<file path="src/rtl/muller_c_pkg.sv">
// Shared constants and C-element update helper for the muller_c_proj user project.
package muller_c_pkg;

  localparam int unsigned NUM_PAIRS     = 3;
  localparam int unsigned IN_W          = 6;
  localparam logic        DEF_RESET_VAL = 1'b0;

  typedef enum logic [1:0] {
    C_HOLD  = 2'd0,
    C_CLEAR = 2'd1,
    C_SET   = 2'd2
  } c_action_e;

  // Unanimous inputs drive the output; any disagreement keeps the stored value.
  function automatic c_action_e c_action(input logic all_one, input logic all_zero);
    c_action_e act;
    act = C_HOLD;
    if (all_one) begin
      act = C_SET;
    end else if (all_zero) begin
      act = C_CLEAR;
    end
    return act;
  endfunction

endpackage

</file>
<file path="src/rtl/muller_c_proj_c_element.sv">
// Clocked N-input Muller C-element: output follows unanimous inputs, otherwise holds.
module c_element
  import muller_c_pkg::*;
#(
  parameter int unsigned N         = 2,
  parameter logic        RESET_VAL = DEF_RESET_VAL
) (
  input  logic         clk,
  input  logic         rst,
  input  logic [N-1:0] in,
  output logic         out
);

  c_action_e act;
  logic      next_out;

  always_comb begin
    act      = c_action(&in, ~|in);
    next_out = out;
    case (act)
      C_SET:   next_out = 1'b1;
      C_CLEAR: next_out = 1'b0;
      default: next_out = out;
    endcase
  end

  always_ff @(posedge clk) begin
    if (rst) begin
      out <= RESET_VAL;
    end else begin
      out <= next_out;
    end
  end

endmodule

</file>
<file path="src/rtl/muller_c_proj.sv">
// Three pairwise and one six-input clocked C-elements, with disagreement flag and rise counter.
module muller_c_proj
  import muller_c_pkg::*;
#(
  parameter logic        RESET_VAL = DEF_RESET_VAL,
  parameter int unsigned CNT_W     = 8
) (
  input  logic                 clk,
  input  logic                 rst,
  input  logic [IN_W-1:0]      io_in,
  output logic [NUM_PAIRS-1:0] c_pair,
  output logic                 c_all,
  output logic                 holding,
  output logic [CNT_W-1:0]     rise_cnt
);

  logic rise;

  for (genvar k = 0; k < NUM_PAIRS; k++) begin : g_pair
    c_element #(
      .N        (2),
      .RESET_VAL(RESET_VAL)
    ) u_pair (
      .clk(clk),
      .rst(rst),
      .in (io_in[2*k+1 -: 2]),
      .out(c_pair[k])
    );
  end

  c_element #(
    .N        (IN_W),
    .RESET_VAL(RESET_VAL)
  ) u_all (
    .clk(clk),
    .rst(rst),
    .in (io_in),
    .out(c_all)
  );

  always_comb begin
    holding = ~(&io_in) & (|io_in);
    // c_all can only become 1 from 0 when every input is 1 this edge.
    rise    = ~c_all & (&io_in);
  end

  always_ff @(posedge clk) begin
    if (rst) begin
      rise_cnt <= '0;
    end else if (rise) begin
      rise_cnt <= rise_cnt + 1'b1;
    end
  end

  a_hold_stable: assert property (@(posedge clk) (holding && !rst) |=> (c_all == $past(c_all)));

  c_rise_fall: cover property (@(posedge clk) disable iff (rst) $fell(c_all));

endmodule

</file>
<file path="config.mk">
export PLATFORM = ihp-sg13g2
export DESIGN_NAME = muller_c_proj
export DESIGN_NICKNAME = d
export VERILOG_FILES = /design/src/rtl/muller_c_pkg.sv /design/src/rtl/muller_c_proj_c_element.sv /design/src/rtl/muller_c_proj.sv
export SDC_FILE = /design/constraint.sdc
export NUM_CORES = 1
export LEC_CHECK = 0
export BUFFER_PORTS_ARGS = -buffer_cell sg13g2_buf_2
export CAP_MARGIN = 10
export CORE_AREA = 24 24 87 90
export CTS_BUF_LIST = sg13g2_buf_8
export CTS_CLUSTER_DIAMETER = 120
export CTS_CLUSTER_SIZE = 6
export DETAILED_ROUTE_END_ITERATION = 6
export DIE_AREA = 0 0 111 114
export PLACE_DENSITY = 0.53
export SLEW_MARGIN = 20
export SYNTH_ARGS = -nofsm -noshare
export SYNTH_HDL_FRONTEND = slang
export SYNTH_HIERARCHICAL = 1
export SYNTH_SLANG_ARGS = --single-unit
</file>
<file path="constraint.sdc">
create_clock -name clk -period 3.1 [get_ports clk]
set_input_delay 0.62 -clock clk [delete_from_list [all_inputs] [get_ports clk]]
set_output_delay 0.62 -clock clk [all_outputs]
set_load 0.1 [all_outputs]
</file>
==> results of run 1 <==
[critical path, delay by kind of cell]
| family | cells | cell delay, ns |
|---|---|---|
| buffers and inverters | 2 | 0.29 |
| AND/OR/NAND/NOR | 2 | 0.45 |
| AO/OA/AOI/OAI | 1 | 0.05 |
[worst max path at each step]
stage | startpoint | end | slack [ns] | depth (start not counted)
after detailed placement | io_in[3] | holding | 1.05 | 5
after CTS | io_in[3] | holding | 1.05 | 5
after floorplan | io_in[3] | holding | 1.08 | 3
after global routing | io_in[3] | holding | 0.98 | 5
final | io_in[3] | holding | 1.06 | 5
after global placement | io_in[3] | holding | 1.08 | 5
[routing by layer]
layer,track usage [%],up-vias
Metal3,4.52,11
Metal5,0,-
Metal2,5.55,227
Metal1,-,302
Metal4,0,0
[cell type report]
cell class | count | area (um^2)
timing repair buffer | 21 | 189
tie | 12 | 87.1
clock buffer | 3 | 70.8
sequential | 12 | 588
fill | 251 | 2330
inverter | 2 | 10.9
multi-input combinational | 50 | 532
[power by group through the flow]
| stage | sequential (mW) | combinational (mW) | clock [mW] |
|---|---|---|---|
| 3_3_place_gp | 0.215 | 0.0254 | 0 |
| 2_1_floorplan | 0.224 | 0.00724 | 0 |
| 4_1_cts | 0.214 | 0.0257 | 0.110 |
| 3_5_place_dp | 0.215 | 0.0257 | 0 |
| 5_1_grt | 0.214 | 0.0281 | 0.116 |
| 6_report | 0.214 | 0.0258 | 0.107 |
[kinds of logic (layout without fill, tap and decap cells)]
| kind of cell | Yosys count | after routing | share of synthesized area, % |
|---|---|---|---|
| XOR/XNOR | 6 | 6 | 7.42 |
| multiplexers | 1 | 1 | 1.55 |
| buffers and inverters | 3 | 26 | 1.55 |
| AND/OR/NAND/NOR | 33 | 33 | 27.8 |
| flip-flops | 12 | 12 | 50.1 |
| other | 5 | 12 | 3.09 |
| AO/OA/AOI/OAI | 10 | 10 | 8.50 |
[registers in the layout, indices dropped and copies added, names as in the netlist]
| register | count |
|---|---|
| u_all/out | 1 |
| rise_cnt | 8 |
| g_pair.u_pair/out | 3 |
[Yosys cell counts]
| master | number | area, um^2 |
|---|---|---|
| nor3_2 | 1 | 16.3 |
| dfrbpq_1 | 12 | 588 |
| o21ai_1 | 3 | 27.2 |
| nand3_1 | 3 | 27.2 |
| or4_1 | 1 | 14.5 |
| nor4_2 | 2 | 43.5 |
| and4_1 | 1 | 14.5 |
| nand2b_1 | 1 | 9.07 |
| buf_1 | 1 | 7.26 |
| nor2b_1 | 1 | 9.07 |
| a21oi_2 | 1 | 14.5 |
| a21o_1 | 1 | 12.7 |
| nor2_1 | 10 | 72.6 |
| mux2_1 | 1 | 18.1 |
| nand4_1 | 2 | 21.8 |
| nor4_1 | 4 | 43.5 |
| nor3_1 | 2 | 18.1 |
| inv_1 | 2 | 10.9 |
| a21oi_1 | 5 | 45.4 |
| nand2_1 | 5 | 36.3 |
| xnor2_1 | 6 | 87.1 |
| tiehi | 5 | 36.3 |
==> results.md, run 1 <==
- Status: finished clean
- WHS Endpoint: g_pair[1].u_pair/out$_SDFFE_PP0P_
- Routed vias/inst: 5.40
- Share of cells above drive strength 1: between 20% and 30%
- Clk pin slew, worst setup/hold paths: roughly 0.03 ns
- Min Tclk post-route: between 2 and 2.5 ns
- Total power: around 0.35 mW
- Die X: 111 um
- DRC: 0
- GRT overflow: 0
- Remaining antenna violation count after routing: 0
- Sink Count: 12
- Core area: 3800 um^2
- Final hold vios: 0
- # Post-CTS Setup Buffers: 0
- Synthesis-to-layout area growth: 25.8%
- Initial antenna violation count: 0
- Floorplan row count: 16
- WL final: 2.18 mm
- Post-Syn Instances: 70
- CTS tree: built
- Nets: between 100 and 150
- Avg Cell Area, Syn: between 15 and 20 um^2
- R2r setup slk: 2.09 ns
- Inst Count DP: 97
- Total Routing Usage GR: between 2 and 2.5%
- Commonest non-fill, non-tap cells in the layout: buf_2, dfrbpq_1, tiehi
- CTS H-tree depth: 1
- Clock Root Buffer: buf_8
- Psw: between 0.05 and 0.06 mW
- DP Area: ~1400 um^2
- Worst setup SP type: primary input
- PostCTS Resize Cnt: 0
- Post-Place Setup Slack: 1.05 ns
- Largest net degree at the start of global routing: 9
- Die Ht: between 100 and 150 um
- Wire length on Metal3: 1.09 mm
- Worst hold path type: reg -> reg
- I/O Pins: 21
- Unique masters post-synth: 22
- GPL Wtd Cong: roughly 0.5
- Metal2 wire length: around 1.0 mm
- Final Core Density: between 30% and 40%
- Fin crit share: ~66%
- DR pass1 iterations: 4
- Worst slew margin: around 86%
- Most common cell after layout, fill and taps aside: buf_2
- Pins over their fanout limit: 0
- Tap cells: 0
- Number of clock buffers inserted by TritonCTS: 3
- Post-synthesis cell area: around 1200 um^2
- Register bit total from synthesis: 12
- WP data required: about 2.5 ns
- Vias in the first global route: ~540
- Most Frequent Cell on Critical Path: buf_2
- ANT cells: 0
- DR vias: 540
- First-pass GRT wire length: approximately 3.3 mm
- Post-detailed-route wirelength per cell: about 22 um
- PortBufs: 20
- Max-Cap Viols: 0
- FF-to-FF Start: u_all/out$_SDFFE_PP0P_
- CP max-delay cell: nand4_1
- Skew-Pair Late Insertion Delay: roughly 0.12 ns
- Tightest Pin Transition: approximately 0.35 ns
- Flop pwr share: about three fifths
- CP Class: in -> out
- Final setup margin: between 1 and 1.5 ns
- CP Capture Type: output pin
- RSZ-0062 raised after global routing: no
- DIE AREA: between 10000 and 15000 um^2
- Worst-case clock skew: approximately 0.0015 ns
- Final slew viol count: 0
- Reg-to-Reg End: rise_cnt[7]$_SDFFE_PP0P_
- WL Metal4: about 47 um
- Clk buf depth: 2
- Effective utilization at floorplan: approximately 30%
- Final setup viols: 0
- Hold-fix buffers, CTS: 0
- Finished Cell Area: between 1000 and 1500 um^2
- Top layer in use: Metal4
- Leak Pwr: between 100 and 150 nW
- Setup TNS: 0 ns
- Post-synthesis sequential area ratio: between 50% and 60%
- Sw Ratio: roughly 16%
- Non-Filler Instances: 100
- Slowest cell delay on critical path: 0.33 ns
- Yosys warnings: 7
- Hold Path Cell Cnt: 2
- Initial DRC count: 74
- CP arrival: between 1 and 1.5 ns
- Comb pwr share: under 10%
- Crit path max fanout: 7
- Int Power: 0.290 mW
- Clk network pwr share: between 30% and 40%
- Post-DP HPWL: about 1.8 mm
- CP cell instances: buf_2 -> nand4_1 -> nor2_1 -> a21oi_1 -> buf_2
- Max Clock Freq: roughly 490 MHz
- PD cells: about 230 nW/um^2
- Hold path startpoint: g_pair[1].u_pair/out$_SDFFE_PP0P_
- IR Drop Worst-Case VDD: between 0.0007 and 0.0008 V
- Worst hold slack: between 0.3 and 0.4 ns
- Reg2reg path depth: 4
(Power assumes the default switching activity.)
==> run 2, diff against run 1 <==
--- a/config.mk
+++ b/config.mk
@@ -13,7 +13,7 @@
 export CTS_CLUSTER_SIZE = 6
 export DETAILED_ROUTE_END_ITERATION = 6
 export DIE_AREA = 0 0 111 114
-export PLACE_DENSITY = 0.53
+export PLACE_DENSITY = 0.55
 export SLEW_MARGIN = 20
 export SYNTH_ARGS = -nofsm -noshare
 export SYNTH_HDL_FRONTEND = slang
==> constraint.sdc (replaced) <==
create_clock -name clk -period 1.8 [get_ports clk]
set_input_delay 0.36 -clock clk [delete_from_list [all_inputs] [get_ports clk]]
set_output_delay 0.36 -clock clk [all_outputs]
set_load 0.1 [all_outputs]
==> run 2 against run 1 <==
Against the previous run:
- register-to-register slack worse by 1.3 ns
- setup slack worse by 0.63 ns
- total power up 73%
- sequential power up 72%
- clock power up 73%
- global-route usage about the same
- worst hold slack better by 0.0020 ns
- critical path depth unchanged
- via count down 2.0%
- utilization up 0.38 points
- combinational power up 75%
- clock skew about the same
- largest power group unchanged
==> results.md, run 2 (synthesis gave the netlist of run 1 again) <==
- DR vias: 529 (-2.0%)
- Tightest Pin Transition: 0.226 ns (-0.126 ns)
- WP data required: 1.44 ns (-1.04 ns)
- Min Tclk post-route: between 1 and 1.5 ns
- R2r setup slk: 0.77 ns (-1.32 ns)
- Initial antenna violation count: 0 (unchanged)
- CP Capture Type: output pin
- Leak Pwr: 149 nW (+0.15%)
- Clock Root Buffer: buf_8
- Core area: 3800 um^2 (unchanged)
- Max reg flops: 8 (unchanged)
- Worst-case clock skew: 0.00181 ns (+0.000297 ns)
- FF-to-FF Start: u_all/out$_SDFFE_PP0P_
- Max-Cap Viols: 0 (unchanged)
- Floorplan row count: 16 (unchanged)
- Final slew viol count: 0 (unchanged)
- CP endpoint: holding
- IR Drop Worst-Case VDD: 0.00286 V (+280%)
- PostCTS Resize Cnt: 0 (unchanged)
- Max Clock Freq: between 700 and 800 MHz
- CP arrival: 1.01 ns (-0.41 ns)
- Synthesis-to-layout area growth: 27.0%
- WL Metal4: 21 um (-55%)
- PD cells: 401 nW/um^2 (+71%)
- Post-Place Setup Slack: 0.419 ns (-0.631 ns)
- Clk buf depth: 2 (unchanged)
- Final Core Density: 39.2% (+0.38 points)
- DRC: 0 (unchanged)
- Metal2 wire length: 1.33 mm (+28%)
- CP Class: in -> out
- Worst hold path type: reg -> reg
- DIE AREA: 12700 um^2 (unchanged)
- Pins over their fanout limit: 0 (unchanged)
- Skew-Pair Late Insertion Delay: 0.13 ns (about the same)
- RSZ-0062 raised after global routing: no
- Total power: 0.598 mW (+73%)
- Hold-fix buffers, CTS: 0 (unchanged)
- Nets: 112 (+1.8%)
- Largest net degree at the start of global routing: 8 (-1)
- Final setup viols: 0 (unchanged)
- Post-DP HPWL: 1.79 mm (+1.2%)
- Share of cells above drive strength 1: 26.5% (-0.53 points)
- Total Routing Usage GR: 2.54% (+0.049 points)
- Final hold vios: 0 (unchanged)
- Post-detailed-route wirelength per cell: 21.1 um (-3.0%)
- Final setup margin: 0.427 ns (-0.632 ns)
- Setup TNS: 0 ns (unchanged)
- CTS tree: built
- Wire length on Metal3: 807 um (-26%)
- Worst setup SP type: primary input
- GPL Wtd Cong: 0.487 (-4.2%)
- Routed vias/inst: 5.19 (-4.0%)
- Status: finished clean
- Reg-to-Reg End: rise_cnt[7]$_SDFFE_PP0P_
- Sink Count: 12 (unchanged)
- First-pass GRT wire length: 3.45 mm (+3.0%)
- GRT overflow: 0 (unchanged)
- Effective utilization at floorplan: 30.9% (unchanged)
- Most common cell after layout, fill and taps aside: buf_2
- Origin of the worst setup path: io_in[3]
- Worst hold slack: 0.309 ns (+0.00204 ns)
- Reg2reg path depth: 4 (unchanged)
- PortBufs: 20 (unchanged)
- Worst slew margin: 91.0% (+5.0 points)
- Tap cells: 0 (unchanged)
- I/O Pins: 21 (unchanged)
- Commonest non-fill, non-tap cells in the layout: buf_2, dfrbpq_1, tiehi
- Initial DRC count: 71 (-4.1%)
- Largest registers: rise_cnt: 8 flops, g_pair.u_pair/out: 3 flops, u_all/out: 1 flops
- Crit path max fanout: 6 (-1)
- # Post-CTS Setup Buffers: 0 (unchanged)
- Number of clock buffers inserted by TritonCTS: 3 (unchanged)
- Clk pin slew, worst setup/hold paths: 0.03 ns (about the same)
- DR pass1 iterations: 4 (unchanged)
- Die X: 111 um (unchanged)
- Hold Path Cell Cnt: 2 (unchanged)
- Remaining antenna violation count after routing: 0 (unchanged)
- Most flops, register: rise_cnt
- WL final: 2.16 mm (-1.1%)
- CTS H-tree depth: 1 (unchanged)
- ANT cells: 0 (unchanged)
- Vias in the first global route: 556 (+3.2%)
- Die Ht: 114 um (unchanged)
- Fin crit share: 76.3%
## run 2: cell count changes in the layout (fill, tap and decap cells not counted), sizes merged
cell  delta
buf      +2
## run 2: through the flow
| step | instance area, um^2 | instances |
|---|---|---|
| after CTS | 1490 | 102 |
| after floorplan | 1220 | 77 |
| after global placement | 1420 | 99 |
| final | 1490 | 102 |
| after detailed placement | 1420 | 99 |
| after global routing | 1490 | 102 |
## run 2: metal layers
layer | share of wire (%) | track usage [%] | vias to the layer above
Metal1 | - | - | 304
Metal2 | 62 | 7.13 | 220
Metal3 | 37 | 3.52 | 5
Metal4 | 0.97 | 0 | 0
Metal5 | 0 | 0 | -
## run 2: worst min path at each step
stage                                       from                           endpoint  slack, ns
2_1_floorplan                                rst  g_pair[0].u_pair/out$_SDFFE_PP0P_       0.41
3_3_place_gp   g_pair[2].u_pair/out$_SDFFE_PP0P_  g_pair[2].u_pair/out$_SDFFE_PP0P_       0.29
3_5_place_dp   g_pair[2].u_pair/out$_SDFFE_PP0P_  g_pair[2].u_pair/out$_SDFFE_PP0P_       0.30
4_1_cts        g_pair[2].u_pair/out$_SDFFE_PP0P_  g_pair[2].u_pair/out$_SDFFE_PP0P_       0.31
5_1_grt        g_pair[2].u_pair/out$_SDFFE_PP0P_  g_pair[2].u_pair/out$_SDFFE_PP0P_       0.34
6_report       g_pair[2].u_pair/out$_SDFFE_PP0P_  g_pair[2].u_pair/out$_SDFFE_PP0P_       0.31
## run 2: critical path, stage by stage
cell and delay [ns]:
buf_2 0.09, nand4_1 0.21, nor2_1 0.10, a21oi_1 0.05
buf_2 0.20
## run 2: area by class of cell
| cell class | instances | area, um^2 |
|---|---|---|
| Inverter | 2 | 10.9 |
| Sequential cell | 12 | 588 |
| Fill cell | 248 | 2310 |
| Clock buffer | 3 | 70.8 |
| Multi-Input combinational cell | 50 | 532 |
| Tie cell | 12 | 87.1 |
| Timing Repair Buffer | 23 | 203 |
## run 2: where the power goes
| group | switching, mW | internal (mW) |
|---|---|---|
| logic | 0.0345 | 0.0106 |
| clock network | 0.0624 | 0.123 |
| registers | 0.00146 | 0.366 |
==> run 3, diff against run 2 <==
--- a/config.mk
+++ b/config.mk
@@ -5,6 +5,7 @@
 export SDC_FILE = /design/constraint.sdc
 export NUM_CORES = 1
 export LEC_CHECK = 0
+export ABC_AREA = 1
 export BUFFER_PORTS_ARGS = -buffer_cell sg13g2_buf_2
 export CAP_MARGIN = 10
 export CORE_AREA = 24 24 87 90
@@ -13,7 +14,7 @@
 export CTS_CLUSTER_SIZE = 6
 export DETAILED_ROUTE_END_ITERATION = 6
 export DIE_AREA = 0 0 111 114
-export PLACE_DENSITY = 0.55
+export PLACE_DENSITY = 0.57
 export SLEW_MARGIN = 20
 export SYNTH_ARGS = -nofsm -noshare
 export SYNTH_HDL_FRONTEND = slang
==> constraint.sdc (replaced) <==
create_clock -name clk -period 1.4 [get_ports clk]
set_input_delay 0.28 -clock clk [delete_from_list [all_inputs] [get_ports clk]]
set_output_delay 0.28 -clock clk [all_outputs]
set_load 0.1 [all_outputs]
==> run 3 against run 2 <==
Against the previous run:
- sequential power increased by 28%
- design area increased by 8.8%
- total power increased by 31%
- sequential cell count unchanged
- setup slack got worse by 0.17 ns
- count of clock-buffer cells in the layout unchanged
- highest routed layer is now Metal3
==> results.md, run 3 <==
- Remaining antenna violation count after routing: 0 (unchanged)
- DIE AREA: 12700 um^2 (unchanged)
- WHS Endpoint: g_pair[2].u_pair/out$_SDFFE_PP0P_
- WP data required: 1.12 ns (-0.32 ns)
- Share of the synthesized area in the top cell type: 44.8% (-5.3 points)
- IR Drop Worst-Case VDD: 0.00461 V (+61%)
- Tap cells: 0 (unchanged)
- GPL Wtd Cong: 0.493 (+1.2%)
- Avg Cell Area, Syn: 13.8 um^2 (-18%)
- Worst hold path type: reg -> reg
- Clk pin slew, worst setup/hold paths: 0.03 ns (about the same)
- Most common cell after layout, fill and taps aside: buf_2
- Top layer in use: Metal3
- DP Area: 1550 um^2 (+9.2%)
- PostCTS Resize Cnt: 0 (unchanged)
- Final Core Density: 42.7% (+3.4 points)
- Delay-heaviest family, CP: buffers and inverters
- Reg-to-Reg End: rise_cnt[7]$_SDFFE_PP0P_
- PortBufs: 20 (unchanged)
- Reg2reg path depth: 6 (+2)
- First-pass GRT wire length: 3.79 mm (+10%)
- Largest net degree at the start of global routing: 8 (unchanged)
- Post-Syn Instances: 95 (+36%)
- Post-DP HPWL: 1.93 mm (+7.7%)
- Filler cells: 255 (+2.8%)
- Worst setup SP type: primary input
- CP max-delay cell: buf_2
- WL final: 2.29 mm (+6.3%)
- # Post-CTS Setup Buffers: 0 (unchanged)
- Slowest cell delay on critical path: 0.21 ns (about the same)
- Skew-Pair Late Insertion Delay: 0.12 ns (about the same)
- Post-detailed-route wirelength per cell: 18.2 um (-14%)
- Area contributors post-synth: dfrbpq_1, nand2_2, nor2_2
- Max Clock Freq: between 800 and 900 MHz
- R2r setup slk: 0.42 ns (-0.35 ns)
- Effective utilization at floorplan: 34.5% (+3.6 points)
- CP arrival: 0.86 ns (-0.15 ns)
- Post-synthesis sequential area ratio: 44.8% (-5.3 points)
- Most flops, register: rise_cnt
- ANT cells: 0 (unchanged)
- Post-synthesis cell area: 1310 um^2 (+12%)
- Area leader, netlist: dfrbpq_1
- Final hold vios: 0 (unchanged)
- Largest registers: rise_cnt: 8 flops, g_pair.u_pair/out: 3 flops, u_all/out: 1 flops
- Commonest non-fill, non-tap cells in the layout: buf_2, inv_1, dfrbpq_1, tiehi, nand2_2
- Yosys warnings: 7 (unchanged)
- Number of clock buffers inserted by TritonCTS: 3 (unchanged)
- Pins over their fanout limit: 0 (unchanged)
- Core area: 3800 um^2 (unchanged)
- I/O Pins: 21 (unchanged)
- Top cells by count, synth: inv_1, dfrbpq_1, nand2_2, nor2_1, nor2_2
- Wire length on Metal3: 985 um (+22%)
- Initial DRC count: 23 (-68%)
- RSZ-0062 raised after global routing: no
- Crit path max fanout: 6 (unchanged)
- Non-Filler Instances: 126 (+24%)
- Initial antenna violation count: 0 (unchanged)
- Min Tclk post-route: 1.14 ns
- Total power: 0.781 mW (+31%)
- DRC: 0 (unchanged)
- Most Frequent Cell on Critical Path: buf_2
- Hold Path Cell Cnt: 2 (unchanged)
- Synthesis-to-layout area growth: 23.7%
- Worst-case clock skew: 0.000582 ns (-0.00123 ns)
- DR vias: 602 (+14%)
- Final setup viols: 0 (unchanged)
- Leak Pwr: 141 nW (-5.4%)
- WL Metal4: 0 um (-100%)
- CP Capture Type: output pin
- Setup TNS: 0 ns (unchanged)
- Tightest Pin Transition: 0.227 ns (+0.000789 ns)
- Post-Place Setup Slack: 0.139 ns (-0.280 ns)
- Clk buf depth: 2 (unchanged)
- Sink Count: 12 (unchanged)
- Most common cell in the netlist: inv_1
- Clock Root Buffer: buf_8
- FF-to-FF Start: u_all/out$_SDFFE_PP0P_
- Floorplan row count: 16 (unchanged)
- Hold path startpoint: g_pair[2].u_pair/out$_SDFFE_PP0P_
- Final slew viol count: 0 (unchanged)
- Share of cells above drive strength 1: 41.3% (+15 points)
- Register bit total from synthesis: 12 (unchanged)
- Ys flop type: dfrbpq_1
- Final setup margin: 0.260 ns (-0.167 ns)
- CP cell instances: buf_2 -> nor4_1 -> a22oi_1 -> buf_2
- Metal2 wire length: 1.31 mm (-1.7%)
- Worst slew margin: 91.0% (about the same)
- Die Ht: 114 um (unchanged)
- Routed vias/inst: 4.78 (-7.9%)
- CP Buf/Inv Count: 2 (unchanged)
- DR pass1 iterations: 4 (unchanged)
- CTS tree: built
- Vias in the first global route: 655 (+18%)
- PD cells: 481 nW/um^2 (+20%)
- CTS H-tree depth: 1 (unchanged)
- Max reg flops: 8 (unchanged)
- Finished Cell Area: 1620 um^2 (+8.8%)
- Fin crit share: roughly four fifths
- Die X: 111 um (unchanged)
- Nets: 136 (+21%)
- Unique masters post-synth: 21 (-4.5%)
- Worst hold slack: 0.298 ns (-0.0107 ns)
- Status: finished clean
- GRT overflow: 0 (unchanged)
- CP Class: in -> out
- Inst Count DP: 123 (+24%)
- Hold-fix buffers, CTS: 0 (unchanged)
- Total Routing Usage GR: 2.76% (+0.22 points)
- Max-Cap Viols: 0 (unchanged)
-- run 3: worst max-delay path by stage --
stage | start | slack (ns) | endpoint | cells past startpoint
2_1_floorplan | io_in[5] | 0.15 | holding | 3
3_3_place_gp | io_in[1] | 0.18 | rise_cnt[7]$_SDFFE_PP0P_ | 8
3_5_place_dp | io_in[5] | 0.14 | rise_cnt[7]$_SDFFE_PP0P_ | 8
4_1_cts | io_in[4] | 0.24 | holding | 4
5_1_grt | io_in[0] | 0.17 | rise_cnt[7]$_SDFFE_PP0P_ | 8
6_report | io_in[4] | 0.26 | holding | 4
-- run 3: cells by family (layout without fill, tap and decap cells) --
kind of cell | Yosys count | in the layout | synth area share (%)
simple gates | 51 | 51 | 37.2
buf+inv | 19 | 43 | 8.71
flops | 12 | 12 | 44.8
compound gates | 7 | 7 | 5.39
other cells | 5 | 12 | 2.77
xor+xnor | 1 | 1 | 1.11
-- run 3: worst reg2reg max path, delay by kind of cell, from the launching register on --
kind	cells	stage delay [ns]
buffers and inverters	1	0.05
AND/OR/NAND/NOR	5	0.63
flip-flops	1	0.20
-- run 3: where the power goes --
part           internal [mW]  switching [mW]  total, mW
combinational         0.0193          0.0512     0.0705
clock                  0.158          0.0801      0.238
sequential             0.471         0.00161      0.472
total                  0.648           0.133      0.781
-- run 3: final cells by class --
class / count / area (um^2) / area share (%)
clock buffer: 3 / 70.8 / 4.36
multi-input combinational: 59 / 573 / 35.3
timing repair buffer: 21 / 189 / 11.6
inverter: 19 / 114 / 7.05
tie: 12 / 87.1 / 5.37
sequential: 12 / 588 / 36.2
-- run 3: layer usage --
metal / global-route usage (%) / up-vias
Metal2: 7.40 / 254
Metal5: 0 / -
Metal1: - / 348
Metal4: 0 / 0
Metal3: 4.09 / 0
